<file path="src/rtl/banco_de_registradores_param_if.sv">
// Register-file access bundle: read ports, two write ports, scoreboard and debug port.
interface banco_de_registradores_param_if #(
    parameter int DATA_W = 32,
    parameter int ADDR_W = 5
);
    logic [ADDR_W-1:0] brp_in_rs;
    logic [ADDR_W-1:0] brp_in_rt;
    logic [DATA_W-1:0] brp_out_R_rs;
    logic [DATA_W-1:0] brp_out_R_rt;
    logic              brp_in_w0_en;
    logic [ADDR_W-1:0] brp_in_w0_addr;
    logic [DATA_W-1:0] brp_in_w0_data;
    logic              brp_in_w1_en;
    logic [ADDR_W-1:0] brp_in_w1_addr;
    logic [DATA_W-1:0] brp_in_w1_data;
    logic              brp_in_busy_set;
    logic [ADDR_W-1:0] brp_in_busy_addr;
    logic              brp_out_busy_rs;
    logic              brp_out_busy_rt;
    logic [ADDR_W-1:0] brp_in_SW;
    logic [DATA_W-1:0] brp_out_reg_para_a_placa;

    modport master (
        output brp_in_rs, brp_in_rt,
        output brp_in_w0_en, brp_in_w0_addr, brp_in_w0_data,
        output brp_in_w1_en, brp_in_w1_addr, brp_in_w1_data,
        output brp_in_busy_set, brp_in_busy_addr, brp_in_SW,
        input  brp_out_R_rs, brp_out_R_rt,
        input  brp_out_busy_rs, brp_out_busy_rt, brp_out_reg_para_a_placa
    );

    modport slave (
        input  brp_in_rs, brp_in_rt,
        input  brp_in_w0_en, brp_in_w0_addr, brp_in_w0_data,
        input  brp_in_w1_en, brp_in_w1_addr, brp_in_w1_data,
        input  brp_in_busy_set, brp_in_busy_addr, brp_in_SW,
        output brp_out_R_rs, brp_out_R_rt,
        output brp_out_busy_rs, brp_out_busy_rt, brp_out_reg_para_a_placa
    );
endinterface

</file>
<file path="src/rtl/banco_de_registradores_param.sv">
// Parametrised MIPS register file: two combinational reads with optional bypass,
// two prioritised write ports, pending-load scoreboard and registered debug read.
module banco_de_registradores_param #(
    parameter int DATA_W   = 32,
    parameter int ADDR_W   = 5,
    parameter int ZERO_REG = 1,
    parameter int BYPASS   = 1
) (
    input logic brp_in_clk,
    input logic brp_in_reset_n,
    banco_de_registradores_param_if.slave bus
);
    localparam int NUM_REGS = 2 ** ADDR_W;

    typedef logic [DATA_W-1:0] word_t;
    typedef logic [ADDR_W-1:0] addr_t;

    word_t               regs [NUM_REGS];
    logic [NUM_REGS-1:0] busy;
    logic [NUM_REGS-1:0] busy_nxt;
    word_t               dbg;
    word_t               rd_a;
    word_t               rd_b;
    logic                w0_ok;
    logic                w1_ok;
    logic                w0_live;
    logic                set_ok;

    function automatic logic is_hard_zero(addr_t a);
        return (ZERO_REG != 0) && (a == '0);
    endfunction

    assign w0_ok   = bus.brp_in_w0_en && !is_hard_zero(bus.brp_in_w0_addr);
    assign w1_ok   = bus.brp_in_w1_en && !is_hard_zero(bus.brp_in_w1_addr);
    assign set_ok  = bus.brp_in_busy_set && !is_hard_zero(bus.brp_in_busy_addr);
    // w1 is the load writeback and owns the register on an address collision
    assign w0_live = w0_ok && !(w1_ok && (bus.brp_in_w1_addr == bus.brp_in_w0_addr));

    always_comb begin
        rd_a = is_hard_zero(bus.brp_in_rs) ? '0 : regs[bus.brp_in_rs];
        rd_b = is_hard_zero(bus.brp_in_rt) ? '0 : regs[bus.brp_in_rt];
        if (BYPASS != 0) begin
            if (w1_ok && (bus.brp_in_w1_addr == bus.brp_in_rs)) begin
                rd_a = bus.brp_in_w1_data;
            end else if (w0_ok && (bus.brp_in_w0_addr == bus.brp_in_rs)) begin
                rd_a = bus.brp_in_w0_data;
            end
            if (w1_ok && (bus.brp_in_w1_addr == bus.brp_in_rt)) begin
                rd_b = bus.brp_in_w1_data;
            end else if (w0_ok && (bus.brp_in_w0_addr == bus.brp_in_rt)) begin
                rd_b = bus.brp_in_w0_data;
            end
        end
    end

    // a fresh load issue outranks the writeback that clears the same register
    always_comb begin
        busy_nxt = busy;
        if (w0_ok) busy_nxt[bus.brp_in_w0_addr] = 1'b0;
        if (w1_ok) busy_nxt[bus.brp_in_w1_addr] = 1'b0;
        if (set_ok) busy_nxt[bus.brp_in_busy_addr] = 1'b1;
    end

    always_ff @(posedge brp_in_clk or negedge brp_in_reset_n) begin
        if (!brp_in_reset_n) begin
            for (int i = 0; i < NUM_REGS; i++) regs[i] <= '0;
            busy <= '0;
            dbg  <= '0;
        end else begin
            if (w0_live) regs[bus.brp_in_w0_addr] <= bus.brp_in_w0_data;
            if (w1_ok) regs[bus.brp_in_w1_addr] <= bus.brp_in_w1_data;
            busy <= busy_nxt;
            dbg  <= is_hard_zero(bus.brp_in_SW) ? '0 : regs[bus.brp_in_SW];
        end
    end

    assign bus.brp_out_R_rs             = rd_a;
    assign bus.brp_out_R_rt             = rd_b;
    assign bus.brp_out_busy_rs          = busy[bus.brp_in_rs];
    assign bus.brp_out_busy_rt          = busy[bus.brp_in_rt];
    assign bus.brp_out_reg_para_a_placa = dbg;
endmodule

</file>
<file path="src/flat_wrapper.sv">
// flat-port wrapper written by rule: the top's interface ports become plain ports
module banco_de_registradores_param_flat 
#(
    parameter int DATA_W   = 32,
    parameter int ADDR_W   = 5,
    parameter int ZERO_REG = 1,
    parameter int BYPASS   = 1
)
  (brp_in_clk, brp_in_reset_n, bus_brp_in_rs, bus_brp_in_rt, bus_brp_in_w0_en, bus_brp_in_w0_addr, bus_brp_in_w0_data, bus_brp_in_w1_en, bus_brp_in_w1_addr, bus_brp_in_w1_data, bus_brp_in_busy_set, bus_brp_in_busy_addr, bus_brp_in_SW, bus_brp_out_R_rs, bus_brp_out_R_rt, bus_brp_out_busy_rs, bus_brp_out_busy_rt, bus_brp_out_reg_para_a_placa);
  banco_de_registradores_param_if #(.DATA_W(DATA_W), .ADDR_W(ADDR_W)) bus_i ();
  input logic brp_in_clk;
  input logic brp_in_reset_n;
  input wire logic [$bits(bus_i.brp_in_rs)-1:0] bus_brp_in_rs;
  input wire logic [$bits(bus_i.brp_in_rt)-1:0] bus_brp_in_rt;
  input wire logic [$bits(bus_i.brp_in_w0_en)-1:0] bus_brp_in_w0_en;
  input wire logic [$bits(bus_i.brp_in_w0_addr)-1:0] bus_brp_in_w0_addr;
  input wire logic [$bits(bus_i.brp_in_w0_data)-1:0] bus_brp_in_w0_data;
  input wire logic [$bits(bus_i.brp_in_w1_en)-1:0] bus_brp_in_w1_en;
  input wire logic [$bits(bus_i.brp_in_w1_addr)-1:0] bus_brp_in_w1_addr;
  input wire logic [$bits(bus_i.brp_in_w1_data)-1:0] bus_brp_in_w1_data;
  input wire logic [$bits(bus_i.brp_in_busy_set)-1:0] bus_brp_in_busy_set;
  input wire logic [$bits(bus_i.brp_in_busy_addr)-1:0] bus_brp_in_busy_addr;
  input wire logic [$bits(bus_i.brp_in_SW)-1:0] bus_brp_in_SW;
  output wire logic [$bits(bus_i.brp_out_R_rs)-1:0] bus_brp_out_R_rs;
  output wire logic [$bits(bus_i.brp_out_R_rt)-1:0] bus_brp_out_R_rt;
  output wire logic [$bits(bus_i.brp_out_busy_rs)-1:0] bus_brp_out_busy_rs;
  output wire logic [$bits(bus_i.brp_out_busy_rt)-1:0] bus_brp_out_busy_rt;
  output wire logic [$bits(bus_i.brp_out_reg_para_a_placa)-1:0] bus_brp_out_reg_para_a_placa;
  assign bus_i.brp_in_rs = bus_brp_in_rs;
  assign bus_i.brp_in_rt = bus_brp_in_rt;
  assign bus_i.brp_in_w0_en = bus_brp_in_w0_en;
  assign bus_i.brp_in_w0_addr = bus_brp_in_w0_addr;
  assign bus_i.brp_in_w0_data = bus_brp_in_w0_data;
  assign bus_i.brp_in_w1_en = bus_brp_in_w1_en;
  assign bus_i.brp_in_w1_addr = bus_brp_in_w1_addr;
  assign bus_i.brp_in_w1_data = bus_brp_in_w1_data;
  assign bus_i.brp_in_busy_set = bus_brp_in_busy_set;
  assign bus_i.brp_in_busy_addr = bus_brp_in_busy_addr;
  assign bus_i.brp_in_SW = bus_brp_in_SW;
  assign bus_brp_out_R_rs = bus_i.brp_out_R_rs;
  assign bus_brp_out_R_rt = bus_i.brp_out_R_rt;
  assign bus_brp_out_busy_rs = bus_i.brp_out_busy_rs;
  assign bus_brp_out_busy_rt = bus_i.brp_out_busy_rt;
  assign bus_brp_out_reg_para_a_placa = bus_i.brp_out_reg_para_a_placa;
  banco_de_registradores_param #(.DATA_W(DATA_W), .ADDR_W(ADDR_W), .ZERO_REG(ZERO_REG), .BYPASS(BYPASS)) u_core (.brp_in_clk(brp_in_clk), .brp_in_reset_n(brp_in_reset_n), .bus(bus_i));
endmodule
</file>
<file path="config.mk">
export PLATFORM = asap7
export DESIGN_NAME = banco_de_registradores_param_flat
export DESIGN_NICKNAME = d
export VERILOG_FILES = /design/src/rtl/banco_de_registradores_param_if.sv /design/src/rtl/banco_de_registradores_param.sv /design/src/flat_wrapper.sv
export SDC_FILE = /design/constraint.sdc
export NUM_CORES = 2
export LEC_CHECK = 0
export ABC_AREA = 1
export BUFFER_PORTS_ARGS = -buffer_cell BUFx4_ASAP7_75t_R
export CAP_MARGIN = 40
export CORE_UTILIZATION = 30
export CORNER = TC
export DETAILED_ROUTE_END_ITERATION = 6
export PLACE_DENSITY_LB_ADDON = 0.2
export SLEW_MARGIN = 20
export SYNTH_ARGS = -nofsm -noshare
export SYNTH_HDL_FRONTEND = slang
export SYNTH_SLANG_ARGS = --single-unit
</file>
<file path="constraint.sdc">
# times in ps, capacitances in fF
create_clock -name brp_in_clk -period 740 [get_ports brp_in_clk]
set_input_delay 185 -clock brp_in_clk [delete_from_list [all_inputs] [get_ports brp_in_clk]]
set_output_delay 185 -clock brp_in_clk [all_outputs]
set_load 3 [all_outputs]
</file>
==> metrics.log <==
[metrics] chip height: 70.9 um
[metrics] worst min-delay path category: reg -> reg
[metrics] maximum number of pins on one net before global-route repair: 100
[metrics] area of the die: 0.00503 mm^2
[metrics] latest clock arrival within the worst-skew pair: 130 ps
[metrics] count leader, synth: OAI21x1_ASAP7_75t_R
[metrics] clock slew at the register clock pins of the worst setup and hold paths: 17 ps
[metrics] core region area: 0.00472 mm^2
[metrics] starting density of the core: 30.2%
[metrics] Netlist cell types: 38
[metrics] cell chain of the critical path: BUFx12 > BUFx12f > NOR2x2 > OAI21x1 > AOI21x1 > AOI21x1 > AOI21x1 > NAND2x1 > AOI21x1 > BUFx6f
[metrics] Gate Count Post-Synth: 11868
[metrics] share of the clock period used by the worst path after layout: 105%
[metrics] max-cap viol count: 0
[metrics] clock tree skew after final layout: 13.8 ps
[metrics] data arrival time of the worst path: 590 ps
[metrics] Overflow after GRT: 0
[metrics] setup ws final: -35.3 ps
[metrics] Most Frequent Cell on Critical Path: AOI21x1_ASAP7_75t_R
[metrics] required arrival time at the worst endpoint: 555 ps
[metrics] leakage power of the design: 1180 nW
[metrics] top fanout value on the critical path: 47
[metrics] post-synth top area share: 28.1%
[metrics] Critical Setup Path Class: in -> out
[metrics] prevailing post-synth register cell: DFFASRHQNx1_ASAP7_75t_R
[metrics] Largest delay share family, worst path: compound AO/OA/AOI/OAI gates
[metrics] Placement Rows: 254
[metrics] power density relative to cell area: 4610 mW/mm^2
[metrics] Post-CTS Hold Fix Bufs: 0
[metrics] Internal Power: 4.19 mW
[metrics] number of detailed-route iterations in the first pass: 5
[metrics] largest vdd supply drop: 2.13 mV
[metrics] relative area change from synthesis to final layout: 8.50%
[metrics] Critical Path Max Stage Delay: 40 ps
[metrics] area used by sequential logic in the layout: 400 um^2
[metrics] core utilization of the finished layout: 32.7%
[metrics] cell area after synthesis: 0.00142 mm^2
[metrics] relative slew slack: 7.90%
[metrics] Design Power: 7.12 mW
[metrics] I/O Buffers: 196
[metrics] part of the total power dissipated in combinational logic: 39.2%
[metrics] via count of the first global-routing pass: 101194
[metrics] failing checks: setup timing
[metrics] slew at the pin with the worst max-slew slack: 295 ps
[metrics] Yosys reg bits: 1055
[metrics] minimum setup slack after placement: -29.6 ps
[metrics] share of total power in sequential cells: 33.8%
[metrics] share of cells above drive strength 1: 16.4%
[metrics] mean instance size in the synthesized netlist: 0.120 um^2
[metrics] # H-tree levels: 3
[metrics] share of synthesized registers carrying an async set or reset: 100%
[metrics] min Tclk post-route: 775 ps
[metrics] I/O Pins: 197
[metrics] most area-hungry cell type in the Yosys netlist: DFFASRHQNx1_ASAP7_75t_R
[metrics] Vias per Instance: 9.76
[metrics] vias post-DR: 131718
[metrics] main area contributors after synthesis: DFFASRHQNx1_ASAP7_75t_R 28%, OAI21x1_ASAP7_75t_R 15%, AOI21x1_ASAP7_75t_R 11%
[metrics] clock tree from TritonCTS: done
[metrics] combined global-route utilization of all metal layers: 16.6%
[metrics] global-route wire length before repair: 92.5 mm
[metrics] placed wire-length estimate after detailed placement: 46.1 mm
[metrics] number of nets at the end of the flow: 12772
[metrics] M3 track demand over resource: 32.3%
[metrics] layer with the highest usage: M2
[metrics] M4 global-route usage: 9.24%
[metrics] buffering stage count on the worst path with inverters included: 3
[metrics] detailed-route wire length per cell: 5.40 um
[metrics] run status: finished with violations
[metrics] kind of end point of the critical path: output port
[metrics] Switching Share: 41.1%
[metrics] final weighted congestion in routability-driven placement: 0.633
[metrics] number of remaining DRC errors: 0
[metrics] number of clock buffers inserted by TritonCTS: 76
[metrics] Horiz. Die Dim: 70.9 um
[metrics] initial DRC count: 2310
[metrics] RSZ-0062 raised after global routing: yes
[metrics] diodes inserted: 0
[metrics] startpoint type of the worst setup path: input port
[metrics] total of warnings raised by yosys: 1
[metrics] number of clock sinks: 1055
[metrics] M2 layer usage reported by global route: 36.2%
[metrics] total length of routed wires: 72.8 mm
[metrics] count of final setup violators: 17
[metrics] maximum buffer depth of the clock tree: 4
[metrics] sequential cell area fraction in the yosys report: 28.1%
[metrics] number of nets with antenna violations after detailed routing: 0
[metrics] most instantiated cells after synthesis: 1874 x OAI21x1_ASAP7_75t_R, 1454 x NAND2x1_ASAP7_75t_R, 1397 x AOI21x1_ASAP7_75t_R
[metrics] maximum operating frequency: 1290 MHz
[metrics] clock network fraction of design power: 27.0%
[metrics] cell chosen for the clock root: BUFx16f_ASAP7_75t_R
[metrics] multi-input combinational cell area: 886 um^2
[metrics] final-layout fill cell count: 23541
[metrics] power dissipated by switching net loads: 2.92 mW
[metrics] highest-delay cell along the critical path: AOI21x1_ASAP7_75t_R
[metrics] Final Max Slew Viols: 0
[metrics] hold violation total from the final report: 0
-- registers in the layout, indices dropped and copies added (netlist names) --
signal	count
u_core.regs	992
u_core.bus.brp_out_reg_para_a_placa	32
u_core.busy	31
-- metal layers --
metal | wire length [um] | vias to the layer above | part of all wire (%)
M2 | 24500 | 77697 | 34
M3 | 33400 | 12889 | 46
M1 | - | 39813 | -
M4 | 12000 | 1239 | 17
M5 | 2630 | 71 | 3.6
M7 | 19 | - | 0.026
M6 | 238 | 9 | 0.33
-- logic make-up (layout without fill, tap and decap cells) --
| group | count (synthesis) | count (layout) | share of synthesized area (%) |
|---|---|---|---|
| DFF | 1055 | 1055 | 28.1 |
| AOI/OAI and AO/OA | 5270 | 5270 | 41.1 |
| and+or+nand+nor | 3231 | 3231 | 20.7 |
| buffers and inverters | 2286 | 2092 | 9.75 |
| xor gates and xnor gates | 25 | 25 | 0.282 |
| other | 1 | 1055 | 0.00307 |
-- worst register-to-register path: stages, from the launching register on --
cell and delay, ps:
DFFASRHQNx1_ASAP7_75t_R 66, INVx1_ASAP7_75t_R 29, OA21x2_ASAP7_75t_R 30, OA21x2_ASAP7_75t_R 23, OAI21x1_ASAP7_75t_R 11, AOI21x1_ASAP7_75t_R 21
OAI21x1_ASAP7_75t_R 26, NAND2x1_ASAP7_75t_R 54
-- worst paths after layout --
path / depth (start not counted) / endpoint / slack (ps) / start
min in group asynchronous: 1 / u_core.regs[358]$_DFF_PN0_ / 75 / brp_in_reset_n
min reg2reg: 1 / u_core.regs[370]$_DFF_PN0_ / 56 / u_core.regs[370]$_DFF_PN0_
max in group asynchronous: 3 / u_core.regs[470]$_DFF_PN0_ / 425 / brp_in_reset_n
min: 1 / u_core.regs[370]$_DFF_PN0_ / 56 / u_core.regs[370]$_DFF_PN0_
max reg2reg: 7 / u_core.bus.brp_out_reg_para_a_placa[11]$_DFF_PN0_ / 441 / u_core.regs[235]$_DFF_PN0_
max: 10 / bus_brp_out_R_rt[6] / -35 / bus_brp_in_rt[0]
-- layout by cell type, fill, tap and decap left out, types with 7 or more instances in the layout --
cell                     instances
BUFx4f_ASAP7_75t_R              10
AOI22x1_ASAP7_75t_R            270
BUFx3_ASAP7_75t_R              309
AOI21x1_ASAP7_75t_R           1397
BUFx6f_ASAP7_75t_R             256
BUFx10_ASAP7_75t_R              49
NAND2x2_ASAP7_75t_R             13
INVx1_ASAP7_75t_R             1107
NOR2x2_ASAP7_75t_R              11
NOR3x1_ASAP7_75t_R              22
BUFx16f_ASAP7_75t_R             10
INVx4_ASAP7_75t_R               12
NAND3x1_ASAP7_75t_R            122
NAND2x1_ASAP7_75t_R           1448
INVx3_ASAP7_75t_R               13
AND2x4_ASAP7_75t_R              21
OAI21x1_ASAP7_75t_R           1874
INVx2_ASAP7_75t_R               23
AO32x1_ASAP7_75t_R              26
XOR2x2_ASAP7_75t_R              20
AND2x2_ASAP7_75t_R             249
BUFx2_ASAP7_75t_R                9
TIEHIx1_ASAP7_75t_R           1055
BUFx4_ASAP7_75t_R              173
AND3x1_ASAP7_75t_R              53
OR3x1_ASAP7_75t_R               57
AO21x1_ASAP7_75t_R             902
AOI211x1_ASAP7_75t_R             7
NOR2x1_ASAP7_75t_R            1224
DFFASRHQNx1_ASAP7_75t_R       1055
BUFx8_ASAP7_75t_R               17
OA21x2_ASAP7_75t_R             780
BUFx24_ASAP7_75t_R              77
-- final cells by class --
class	count	area share, %
clock inverters	25	0.166
multi-input cells	8526	57.4
repair buffers	814	6.39
inverters	1145	3.33
tie cells	1055	2.99
well taps	764	1.44
flip-flops and latches	1055	25.9
clock buffers	108	2.45
-- power by group through the flow --
stage               sequential, mW  clock, mW  combinational [mW]
detailed placement            2.42          0                2.72
global placement              2.43          0                2.72
floorplan                     2.35          0                2.20
finish                        2.41       1.92                2.79
global route                  2.42       1.96                2.88
CTS                           2.40       1.90                2.73
-- through the flow --
step | TNS (ps) | cell area [um^2] | hold slack (ps) | instances
floorplan | 0 | 1470 | 54.7 | 12922
global placement | -209 | 1490 | 56.1 | 13321
detailed placement | -181 | 1500 | 56.7 | 13328
CTS | 0 | 1540 | 45.0 | 13463
global route | -28.8 | 1540 | 56.9 | 13492
finish | -158 | 1540 | 56.3 | 13492
-- what timing repair did --
item / CTS / global route
pin swaps: 3 / 28
setup buffers: 2 / 3
resized for setup: 9 / 58
endpoints found under the setup margin: 10 / 29
Power figures use the tool's default switching activity.
